`config.mk`:
```
export PLATFORM = asap7
export DESIGN_NAME = approx_mult8
export DESIGN_NICKNAME = d
export VERILOG_FILES = /design/src/rtl/approx_mult8_pkg.sv /design/src/rtl/approx_mult8_core.sv /design/src/rtl/approx_mult8.sv
export SDC_FILE = /design/constraint.sdc
export NUM_CORES = 1
export LEC_CHECK = 0
export BUFFER_PORTS_ARGS = -buffer_cell BUFx4_ASAP7_75t_R
export CAP_MARGIN = 30
export CORE_MARGIN = 1
export CORE_UTILIZATION = 40
export CORNER = TC
export DETAILED_ROUTE_END_ITERATION = 8
export PLACE_DENSITY_LB_ADDON = 0.2
export SYNTH_ARGS = -nofsm -noshare
export SYNTH_HDL_FRONTEND = slang
export SYNTH_SLANG_ARGS = --single-unit
```
`constraint.sdc`:
```
# times in ps, capacitances in fF
create_clock -name clk -period 925 [get_ports clk]
set_clock_uncertainty 10 [all_clocks]
set_input_delay 46.25 -clock clk [delete_from_list [all_inputs] [get_ports clk]]
set_output_delay 46.25 -clock clk [all_outputs]
set_load 2 [all_outputs]
```
`src/rtl/approx_mult8_pkg.sv`:
```
// approx_mult8_pkg
//   Shared widths and defaults for the approximate 8x8 multiplier.
//   IN_W            operand width
//   SUM_W           full product width (exact 8x8 product fits here)
//   OUT_W           saturated output width
//   OUT_MAX         saturation ceiling
//   APPROX_COLS_DEF default number of OR-reduced low-order columns
package approx_mult8_pkg;

    localparam int             IN_W            = 8;
    localparam int             SUM_W           = 2 * IN_W;
    localparam int             OUT_W           = 15;
    localparam logic [OUT_W-1:0] OUT_MAX       = 15'h7FFF;
    localparam int             APPROX_COLS_DEF = 6;

endpackage : approx_mult8_pkg

```
`src/rtl/approx_mult8_core.sv`:
```
// approx_mult8_core
//   Purely combinational approximate unsigned multiplier.
//   Partial-product columns below APPROX_COLS are ORed (no carries generated),
//   the remaining columns are summed exactly, and the result saturates to OUT_MAX.
// Ports:
//   num1  in  [IN_W-1:0]   operand A
//   num2  in  [IN_W-1:0]   operand B
//   prod  out [OUT_W-1:0]  approximate product, saturated
import approx_mult8_pkg::*;

module approx_mult8_core #(
    parameter int APPROX_COLS = APPROX_COLS_DEF
) (
    input  logic [IN_W-1:0]  num1,
    input  logic [IN_W-1:0]  num2,
    output logic [OUT_W-1:0] prod
);

    // Bits at or above APPROX_COLS belong to the exact (high) part.
    localparam logic [SUM_W-1:0] HI_MASK = {SUM_W{1'b1}} << APPROX_COLS;

    // Running sum of the high part and running OR of the low part, one step
    // per partial-product row. Separate unpacked elements keep each stage an
    // independent net.
    logic [SUM_W-1:0] acc_hi [IN_W+1];
    logic [SUM_W-1:0] acc_lo [IN_W+1];
    logic [SUM_W-1:0] approx;

    assign acc_hi[0] = '0;
    assign acc_lo[0] = '0;

    for (genvar r = 0; r < IN_W; r++) begin : g_row
        logic [SUM_W-1:0] row;

        // Row r holds pp[r][j] = num1[j] & num2[r] placed at weight r+j.
        assign row = {{(SUM_W-IN_W){1'b0}}, num1 & {IN_W{num2[r]}}} << r;

        assign acc_hi[r+1] = acc_hi[r] + (row & HI_MASK);
        // ORing whole rows at the same weights is the per-column OR.
        assign acc_lo[r+1] = acc_lo[r] | (row & ~HI_MASK);
    end

    // High part is a multiple of 2**APPROX_COLS, so OR merges without overlap.
    assign approx = acc_hi[IN_W] | acc_lo[IN_W];

    assign prod = (approx > {1'b0, OUT_MAX}) ? OUT_MAX : approx[OUT_W-1:0];

endmodule : approx_mult8_core

```
`src/rtl/approx_mult8.sv`:
```
// approx_mult8
//   Registered 8x8 unsigned approximate multiplier, 1-cycle latency,
//   one operand pair accepted per cycle, no backpressure.
// Ports:
//   clk        in   rising-edge clock
//   rst_n      in   asynchronous active-low reset
//   in_valid   in   operands valid this cycle
//   num1       in   [7:0]  operand A
//   num2       in   [7:0]  operand B
//   out_valid  out  prod holds a result from the previous cycle
//   prod       out  [14:0] approximate product, saturated; held when idle
import approx_mult8_pkg::*;

module approx_mult8 #(
    parameter int APPROX_COLS = APPROX_COLS_DEF
) (
    input  logic             clk,
    input  logic             rst_n,
    input  logic             in_valid,
    input  logic [IN_W-1:0]  num1,
    input  logic [IN_W-1:0]  num2,
    output logic             out_valid,
    output logic [OUT_W-1:0] prod
);

    logic [OUT_W-1:0] prod_next;

    approx_mult8_core #(
        .APPROX_COLS (APPROX_COLS)
    ) u_core (
        .num1 (num1),
        .num2 (num2),
        .prod (prod_next)
    );

    always_ff @(posedge clk or negedge rst_n) begin
        if (!rst_n) begin
            out_valid <= 1'b0;
            prod      <= '0;
        end else begin
            out_valid <= in_valid;
            if (in_valid) begin
                prod <= prod_next;
            end
        end
    end

endmodule : approx_mult8

```
# After elaboration in Yosys (flattened, before gate mapping)
# Index checks and enable logic that the tools add are counted.
# word_totals
reg_bits,16
output_inout_bits,16
inputBits,19
# classes
n_lt_le_gt_ge,1
bitwise,14
muxes,1
add_sub_neg,7
# ops
cell,count
AND 8 bit,8
bitwise OR 16 x 6 -> 16 bit,4
adder 16 x 10 -> 16 bit,1
adder 16 x 11 -> 16 bit,1
adder 16 x 12 -> 16 bit,1
adder 16 x 13 -> 16 bit,1
adder 16 x 14 -> 16 bit,1
adder 16 x 15 -> 16 bit,1
greater-than comparator 16 x 15 -> 1 bit (second input constant),1
bitwise OR 16 bit,1
two-way mux 15 bit,1
adder 8 x 9 -> 10 bit,1
bitwise OR 6 bit,1

# Depth between registers and ports, before layout
# Gate-level depths: netlist (run 1).
# logic_depth
ltp_word,11
depth_mapped,17

# By module
# From an unflattened synthesis (run 1), not the netlist that was laid out.
# unflattened
hier_cells,285
hier_area_um2,33.170
# by_module_without_submodules
mod,seq_area_each_um2,area_each_um2,instances,cells_per_inst
approx_mult8_core,0.000,23.153,1,218
approx_mult8,6.065,10.016,1,67

# Worst setup path after synthesis (run 1)
# OpenSTA, ideal clock, no wires.
# synth_timing
kind,input -> register
from,in num1[6]
to,reg prod[14]
t_required_ps,887.2
slack_ps,313.9
arrival_time_ps,573.3
path_buffers,1
cell_stages,17
setup_ps,27.8
cell_sequence,BUFx6f > AND2x2 > XNOR2x2 > XNOR2x2 > FAx1 > INVx1 > FAx1 > INVx1 > FAx1 > OR2x2 > FAx1 > AO21x1 > AO221x1 > MAJx2 > MAJx2 > XOR2x2 > AOI22x1
# synth_between
elab_chain_len,11
# synth_rtl
item,line,rtl
"start, declared",approx_mult8.sv:20,"input logic [IN_W-1:0] num1,"
AND 8 bit,approx_mult8_core.sv:36,"assign row = {{(SUM_W-IN_W){1'b0}}, num1 & {IN_W{num2[r]}}} << r;"
adder 8 x 9 -> 10 bit,approx_mult8_core.sv:38,assign acc_hi[r+1] = acc_hi[r] + (row & HI_MASK);
adder 16 x 10 -> 16 bit,approx_mult8_core.sv:38,
adder 16 x 11 -> 16 bit,approx_mult8_core.sv:38,
adder 16 x 12 -> 16 bit,approx_mult8_core.sv:38,
adder 16 x 13 -> 16 bit,approx_mult8_core.sv:38,
adder 16 x 14 -> 16 bit,approx_mult8_core.sv:38,
adder 16 x 15 -> 16 bit *,approx_mult8_core.sv:38,
bitwise OR 16 bit *,approx_mult8_core.sv:44,assign approx = acc_hi[IN_W] | acc_lo[IN_W];
greater-than comparator 16 x 15 -> 1 bit,approx_mult8_core.sv:46,"assign prod = (approx > {1'b0, OUT_MAX}) ? OUT_MAX : approx[OUT_W-1:0];"
two-way mux 15 bit *,approx_mult8_core.sv:46,
"end signal, assigned",approx_mult8.sv:43,prod <= prod_next;
"end, declared",approx_mult8.sv:23,output logic [OUT_W-1:0] prod
# Every way passes the cells marked *; elsewhere a longest branch is shown, timed or not.
# A chain may end at the register's enable or synchronous reset.

# Final worst setup path (run 1)
# Ends and elaborated chain as after synthesis.

==> results_dict.tcl, run 1 <==
set metrics [dict create \
    status "completed" \
    dr_wl_m4_um 37 \
    drt_wl_total_um 507 \
    synthAdderAreaFrac_pct 16.0 \
    hold_class "primary input to asynchronous set/reset pin" \
    tns_ps 0 \
    max_freq_ghz 1.63 \
    numPortBuffers 34 \
    area_growth_pct 16.2 \
    antenna_left 0 \
    r2r_end "prod[0]" \
    core_area_um2 80.4 \
    fin_cells 364 \
    detail_route.first_pass.iterations 4 \
    cts_buffers 3 \
    post_drt_wl_per_cell_um 1.39 \
    yosys.cell_types.count 37 \
    grt_usage_pct 5.50 \
    ys_ff_latch 16 \
    multi_input_area_um2 23.4 \
    die_x_um 11.1 \
    syn_avg_cell_area_um2 0.130 \
    grt_max_degree 17 \
    crit_path_start "num1[6]" \
    rsz0062_at_grt "no" \
    yosysSeqAreaShare_pct 18.5 \
    h-tree-depth 1 \
    route.m3.wl_um 246 \
    hold_viol_final 0 \
    maxCapViolations 0 \
    final-max-slew-violation-count 0 \
    worstRegToRegCells 1 \
    synth_comb_area_leader "simple AND/OR/NAND/NOR gates" \
    synth_compound_area_share_pct 17.7 \
    fp.dieH_um 11.1 \
    gr-total-overflow 0 \
    netlist_area_um2 32.8 \
    path_max_fanout 12 \
    r2r-start "prod[0]" \
    grt_pass1_wl_um 914 \
    diodes 0 \
    nFillCells 448 \
    cts_root_buf "BUFx2" \
    grt_pass1_vias 2118 \
    end_kind "register" \
    cts_num_sinks 16 \
    r2r_slack_ps 808 \
    io_pins 35 \
    synth_warnings 1 \
    synthCells 253 \
    finalCritPeriodShare_pct 66.5 \
    relSlewSlack_pct 42.4 \
    routed_via_density 5.69 \
    critPathKind "primary input to register" \
    dpl.hpwl_um 459 \
    cts_setup_buffers 0 \
    drcViolationCount 0 \
    drive_gt1_share_pct 46.3 \
    first_iter_violations 65 \
    critPathArrivalTime_ps 626 \
    layout.area.seq_um2 6.07 \
    worst_slew_pin_slew_ps 184 \
    final_nets 338 \
    crit_path_start_kind "primary input" \
    clk_path_buf_depth 2 \
    setup_viol 0 \
    synth-simple-area-share_pct 21.6 \
    drt-m2-wl_um 209 \
    insertion_delay_ps 42 \
    initial_core_util_pct 40.8 \
    num_vias 2072 \
    clk_pin_slew_worst_paths_ps 26 \
    dpl.cell_count 358 \
    synthXorXnorAreaFrac_pct 15.9 \
    vdd_drop_max_mv 1.33 \
    place.gp.congestion 0.553 \
    pwr_density_cell_nw_per_um2 4340 \
    p_leak_nw 26.6 \
    cts_tree "done" \
    placementRows 33 \
    min_period_ps 615 \
    die_area_um2 122 \
    required_ps 936 \
]
-- stage by stage --
step / utilization, % / instance area, um^2 / hold slack [ps] / setup WS [ps] / power, mW
final: 47.5 / 38.1 / 7.34 / 310 / 0.166
after global placement: 46.8 / 37.6 / 43.6 / 266 / 0.154
after floorplan: - / 33.5 / 15.1 / 314 / 0.135
after CTS: 47.4 / 38.1 / 0.0690 / 308 / 0.167
after global routing: 47.5 / 38.1 / 5.86 / 289 / 0.174
after detailed placement: 46.8 / 37.6 / 43.6 / 263 / 0.155
-- how the worst max path moves through the flow --
stage | cells after the start | slack (ps) | end
after floorplan | 17 | 314 | prod[14]
after global placement | 17 | 266 | prod[14]
after detailed placement | 17 | 263 | prod[14]
after CTS | 17 | 308 | prod[14]
after global routing | 17 | 289 | prod[14]
final | 17 | 310 | prod[14]
-- per-layer routing --
metal / vias to the layer above / global-route usage, % / part of all wire [%]
M7: - / 0 / 0
M6: 0 / 0 / 0
M5: 0 / 1.77 / 2.8
M4: 13 / 1.25 / 7.3
M3: 84 / 11.1 / 49
M2: 1142 / 12.7 / 41
M1: 833 / - / -
-- synthesized netlist by cell type --
master        n  area, um^2
BUFx2         3       0.219
AO221x1       6       0.875
XOR2x2        7        1.12
AOI21x1       2       0.233
XOR2x1        1       0.175
AOI211x1      2       0.350
INVx1        47        2.06
BUFx4f        1       0.117
NOR2x2        1       0.146
BUFx12f       1       0.262
AO21x1        4       0.350
AND4x1        1       0.102
NOR3x1        2       0.321
MAJx2         9        1.18
AND2x2       43        3.76
TIEHIx1       1      0.0437
OA21x2        4       0.408
NOR2x1        4       0.350
OR2x2         7       0.612
AO22x1        2       0.262
NAND3x1       1       0.160
XNOR2x1       6        1.05
OA211x2       3       0.350
DFFASRHQNx1  16        6.07
AOI22x1      15        2.19
NAND2x2       1       0.146
BUFx6f        4       0.583
OR3x1         4       0.350
BUFx3         1      0.0875
FAx1         20        4.08
AO222x2       2       0.350
OA31x2        2       0.437
AND3x1        5       0.437
XNOR2x2      18        2.89
OR5x1         1       0.117
AND2x4        1       0.146
NAND2x1       5       0.437
-- repair_timing --
action,in CTS,in global routing
hold endpoints to repair,16,1
resized for setup,0,0
hold buffers,1,1
-- worst max-delay path, cell delays in order --
cell,delay [ps]
BUFx4,33
AND2x2,29
XNOR2x2,29
XNOR2x2,37
FAx1,40
INVx1,19
FAx1,47
INVx1,22
FAx1,86
OR2x2,41
FAx1,36
OA21x2,33
AO221x1,31
MAJx2,27
MAJx2,24
XOR2x2,28
AOI22x1,13
-- layout by cell type (no fill, tap or decap), types with 6 or more instances in the layout --
cell type    netlist  routed
OR2x2              7       7
DFFASRHQNx1       16      16
FAx1              20      20
XNOR2x1            6       6
BUFx4              0      34
XNOR2x2           18      18
XOR2x2             7       7
AND2x2            43      43
MAJx2              9       9
INVx1             47      47
AO221x1            6       6
TIEHIx1            1      16
AOI22x1           15      15
-- report_power, final --
part           leakage, nW  switching (mW)  internal [mW]
Combinational         23.1          0.0570         0.0620
Clock                0.443         0.00590        0.00694
Sequential            3.04         0.00478         0.0290
Total                 26.6          0.0677         0.0979
-- flip-flops by register name, indices dropped and copies added (netlist names) --
signal	flops
prod	15
out_valid	1
-- layout make-up --
| type | instances | area share (%) |
|---|---|---|
| tap | 66 | 5.05 |
| tie | 16 | 1.83 |
| inverter | 47 | 5.39 |
| clock buffer | 4 | 1.03 |
| multi-input combinational | 179 | 61.3 |
| timing repair buffer | 36 | 9.48 |
| sequential | 16 | 15.9 |
-- kinds of logic (layout without fill, tap and decap cells) --
| group | count (synthesis) | in the layout |
|---|---|---|
| and+or+nand+nor | 76 | 76 |
| other | 1 | 16 |
| adders and majority gates | 29 | 29 |
| AOI/OAI and AO/OA | 42 | 42 |
| DFF | 16 | 16 |
| buffers and inverters | 57 | 87 |
| xor gates and xnor gates | 32 | 32 |
Power figures use the tool's default switching activity.
==> run 2, diff against run 1 <==
==> constraint.sdc (replaced) <==
# times in ps, capacitances in fF
create_clock -name clk -period 549 [get_ports clk]
set_clock_uncertainty 10 [all_clocks]
set_input_delay 27.45 -clock clk [delete_from_list [all_inputs] [get_ports clk]]
set_output_delay 27.45 -clock clk [all_outputs]
set_load 2 [all_outputs]
==> results_dict.tcl, run 2 (synthesis results as in run 1) <==
set metrics [dict create \
    comb_power_share_pct 75.4 \
    grt_usage_pct 5.82 \
    relSlewSlack_pct 40.4 \
    power_frac_seq_pct 17.8 \
    crit_path_start_kind "primary input" \
    final-max-slew-violation-count 0 \
    fp.dieH_um 11.1 \
    post_drt_wl_per_cell_um 1.30 \
    end_kind "register" \
    final_nets 392 \
    p_sw_share_pct 38.0 \
    dr_wl_m4_um 29 \
    top_regs "prod (15), out_valid (1)" \
    first_iter_violations 54 \
    num_vias 2276 \
    drt_wl_total_um 544 \
    route.m3.wl_um 278 \
    detail_route.first_pass.iterations 3 \
    critPathArrivalTime_ps 542 \
    cts_num_sinks 16 \
    numPortBuffers 34 \
    vdd_drop_max_mv 2.52 \
    placementRows 33 \
    die_area_um2 122 \
    finalCritPeriodShare_pct 96.7 \
    rsz0062_at_grt "no" \
    die_x_um 11.1 \
    drt-m2-wl_um 219 \
    status "completed" \
    worstPathCellList "BUFx4, AND2x4, XNOR2x2, XNOR2x2, FAx1, INVx1, FAx1, INVx1, FAx1, OR2x2, FAx1, AO21x1, AO221x1, MAJx2, MAJx2, XOR2x2, AOI22x1" \
    clk_path_buf_depth 2 \
    worst_slew_pin_slew_ps 191 \
    core_area_um2 80.4 \
    max_stage_delay_ps 66 \
    max_freq_ghz 1.88 \
    grt_max_degree 17 \
    p_sw_mw 0.122 \
    maxCapViolations 0 \
    pwr_density_cell_nw_per_um2 7320 \
    top_register "prod" \
    cts_root_buf "BUFx2" \
    routed_via_density 5.44 \
    drcViolationCount 0 \
    utilization_pct 54.6 \
    internal_power_mw 0.199 \
    dpl.cell_count 405 \
    p_leak_nw 34.3 \
    place.gp.congestion 0.532 \
    final_cell_mix "BUFx3, INVx1, AND2x2" \
    nFillCells 435 \
    critPathKind "primary input to register" \
    setup_viol 0 \
    dpl.hpwl_um 501 \
    path_max_fanout 4 \
    fin_cells 418 \
    largest_register_ffs 15 \
    h-tree-depth 1 \
    antenna_left 0 \
    worstRegToRegCells 1 \
    initial_core_util_pct 40.8 \
    required_ps 560 \
    gr-total-overflow 0 \
    clk_pin_slew_worst_paths_ps 27 \
    crit_top_cell "FAx1" \
    io_pins 35 \
    diodes 0 \
    hold_viol_final 0 \
    cts_buffers 3 \
    grt_pass1_wl_um 965 \
    mostFrequentLayoutCell "BUFx3" \
    crit_path_top_delay_cell "FAx1" \
    area_growth_pct 33.7 \
    insertion_delay_ps 43 \
    grt_pass1_vias 2317 \
    hold_class "primary input to asynchronous set/reset pin" \
    cts_tree "done" \
    min_period_ps 531 \
    drive_gt1_share_pct 54.8 \
    power_frac_clock_pct 6.8 \
]
run 2: cell types whose count changed in the layout (fill, tap and decap cells not counted), sizes merged:
cell  delta
BUF     +53
OA21     +1
run 2: area by class of cell:
class / count / area [um^2] / area share (%)
Multi-Input combinational cell: 180 / 24.2 / 55.1
Timing Repair Buffer: 89 / 8.54 / 19.5
Sequential cell: 16 / 6.07 / 13.8
Inverter: 47 / 2.06 / 4.69
Tap cell: 66 / 1.92 / 4.39
Tie cell: 16 / 0.700 / 1.60
Clock buffer: 4 / 0.394 / 0.897
run 2: layer usage:
metal  GRT usage (%)  share of wire, %
M7                 0                 0
M6                 0                 0
M5              2.05               3.1
M4              1.08               5.3
M3              12.3                51
M2              12.8                40
run 2: what timing repair did:
item | 4_1_cts | 5_1_grt
gates cloned | 1 | 0
pin swaps | 4 | 25
endpoints found under the hold margin | 17 | 0
hold buffers | 4 | 0
gates resized for setup | 0 | 16
setup buffers | 1 | 3
setup endpoints to repair | 14 | 14
run 2: final timing paths:
path                       startpoint        end  slack (ps)
setup reg to reg              prod[7]    prod[7]         431
hold reg to reg               prod[8]    prod[8]          46
setup / recovery              num2[4]   prod[14]          18
min in group clk             in_valid  out_valid          16
hold / removal                  rst_n    prod[2]          11
max in group asynchronous       rst_n  out_valid         496
run 2: per-stage QoR:
stage | area (um^2) | total power [mW] | TNS (ps) | setup WS, ps | hold WS [ps]
3_3_place_gp | 42.2 | 0.295 | -664 | -54.0 | 25.0
4_1_cts | 43.1 | 0.322 | 0 | 1.88 | 11.8
2_1_floorplan | 34.2 | 0.229 | -414 | -34.3 | -3.71
6_report | 43.9 | 0.321 | 0 | 18.0 | 10.9
5_1_grt | 43.9 | 0.336 | 0 | 0.200 | 10.7
3_5_place_dp | 42.2 | 0.296 | -685 | -61.7 | 24.9
run 2: worst max-delay path: cells and delay by family:
| family | cells | cell delay (ps) |
|---|---|---|
| buf+inv | 3 | 61 |
| compound gates | 3 | 79 |
| simple gates | 2 | 53 |
| fa+ha+maj | 6 | 227 |
| xor+xnor | 3 | 93 |
run 2: power groups by stage:
| stage | registers, mW | clock network, mW | logic [mW] |
|---|---|---|---|
| final | 0.0570 | 0.0220 | 0.242 |
| after global routing | 0.0579 | 0.0237 | 0.255 |
| after CTS | 0.0573 | 0.0223 | 0.242 |
| after detailed placement | 0.0584 | 0 | 0.238 |
| after global placement | 0.0582 | 0 | 0.236 |
| after floorplan | 0.0570 | 0 | 0.172 |
==> run 3, diff against run 2 <==
--- a/config.mk
+++ b/config.mk
@@ -11,6 +11,7 @@
 export CORE_UTILIZATION = 40
 export CORNER = TC
 export DETAILED_ROUTE_END_ITERATION = 8
+export GPL_TIMING_DRIVEN = 0
 export PLACE_DENSITY_LB_ADDON = 0.2
 export SYNTH_ARGS = -nofsm -noshare
 export SYNTH_HDL_FRONTEND = slang
==> results_dict.tcl, run 3 (synthesis results as in run 1) <==
set metrics [dict create \
    top_register "prod" \
    final_nets 366 \
    critPathBufInv 2 \
    place.gp.congestion 0.540 \
    worstPathCellList "BUFx4, AND2x2, XNOR2x2, XNOR2x2, FAx1, INVx1, FAx1, AO21x1, OR2x2, FAx1, AO21x1, AO221x1, MAJx2, MAJx2, XOR2x2, AOI22x1" \
    first_iter_violations 53 \
    placementRows 33 \
    r2r_end "prod[0]" \
    cts_root_buf "BUFx2" \
    dpl.hpwl_um 480 \
    cts_num_sinks 16 \
    hold_class "primary input to register" \
    diodes 0 \
    finalCritPeriodShare_pct 99.9 \
    clk_path_buf_depth 2 \
    routed_via_density 5.63 \
    multi_input_area_um2 24.0 \
    end_kind "register" \
    clk_pin_slew_worst_paths_ps 28 \
    min_from "num1[1]" \
    top_regs "prod (15), out_valid (1)" \
    mostFrequentLayoutCell "INVx1" \
    num_vias 2205 \
    max_freq_ghz 1.82 \
    grt_pass1_vias 2212 \
    utilization_pct 52.6 \
    tns_ps 0 \
    final_cell_mix "INVx1, AND2x2, BUFx3" \
    p_leak_nw 32.7 \
    critPathArrivalTime_ps 563 \
    area_growth_pct 28.7 \
    hold_viol_final 0 \
    grt_usage_pct 5.84 \
    fp.dieH_um 11.1 \
    rsz0062_at_grt "yes" \
    hold_depth 3 \
    numPortBuffers 30 \
    cts_tree "done" \
    min_period_ps 549 \
    grt_pass1_wl_um 964 \
    path_max_fanout 8 \
    required_ps 563 \
    status "completed" \
    die_x_um 11.1 \
    r2r-start "prod[0]" \
    total_power_mw 0.312 \
    critPathKind "primary input to register" \
    crit_top_cell "FAx1" \
    r2r_slack_ps 434 \
    cp_top_family "adder cells" \
    crit_path_start_kind "primary input" \
    insertion_delay_ps 44 \
    maxCapViolations 0 \
    worstRegToRegCells 1 \
    drive_gt1_share_pct 51.2 \
    largest_register_ffs 15 \
    drt_wl_total_um 552 \
    nFillCells 464 \
    hold_end "prod[1]" \
    crit_path_top_delay_cell "FAx1" \
    die_area_um2 122 \
    max_stage_delay_ps 90 \
    cts_buffers 3 \
    vdd_drop_max_mv 1.91 \
    initial_core_util_pct 40.8 \
    worst_slew_pin_slew_ps 116 \
    post_drt_wl_per_cell_um 1.41 \
    layout.area.seq_um2 6.07 \
    io_pins 35 \
    detail_route.first_pass.iterations 3 \
    gr-total-overflow 0 \
    grt_max_degree 17 \
    setup_viol 0 \
    drcViolationCount 0 \
    final-max-slew-violation-count 0 \
    relSlewSlack_pct 63.7 \
    core_area_um2 80.4 \
    antenna_left 0 \
    h-tree-depth 1 \
    pwr_density_cell_nw_per_um2 7390 \
]
## run 3: worst max path at each step
| stage | to | slack [ps] | start | depth (start not counted) |
|---|---|---|---|---|
| after CTS | prod[14] | 1 | num1[5] | 18 |
| after floorplan | prod[0] | -34 | num1[7] | 16 |
| after global placement | prod[0] | -112 | num1[6] | 17 |
| after global routing | prod[14] | -23 | num1[6] | 18 |
| after detailed placement | prod[0] | -113 | num1[6] | 17 |
| final | prod[14] | 0.5 | num2[3] | 16 |
## run 3: what timing repair did
| action | in CTS | in global routing |
|---|---|---|
| endpoints found under the hold margin | 18 | 0 |
| hold buffers | 5 | 0 |
| setup buffers | 13 | 10 |
| resized for setup | 14 | 11 |
| setup endpoints to repair | 15 | 14 |
| pin swaps | 22 | 30 |
## run 3: power by group
part,switching (mW),total (mW),internal (mW)
clock network,0.0106,0.0223,0.0117
registers,0.00790,0.0567,0.0488
logic,0.102,0.233,0.131
total,0.121,0.312,0.191
## run 3: metrics by stage
step / instance area (um^2) / hold WS [ps] / cells / worst slack (ps)
after floorplan: 34.2 / -3.71 / 268 / -34.3
after global placement: 39.2 / 25.1 / 364 / -112
after detailed placement: 39.2 / 25.1 / 364 / -113
after CTS: 41.1 / 1.68 / 384 / 1.38
after global routing: 42.2 / 3.14 / 392 / -22.9
final: 42.2 / 2.56 / 392 / 0.482
## run 3: area by class of cell
class	count	share of cell area, %
well taps	66	4.56
repair buffers	58	15.0
inverters	47	4.87
clock buffers	4	0.932
flip-flops and latches	16	14.4
multi-input cells	179	56.9
plain buffers	6	1.76
tie cells	16	1.66
## run 3: layer usage
layer	wire length, um	track usage (%)	vias to the layer above
M7	0	0	-
M6	0	0	0
M5	16	1.60	0
M4	36	1.15	16
M3	280	12.1	78
M2	220	13.5	1221
M1	-	-	890
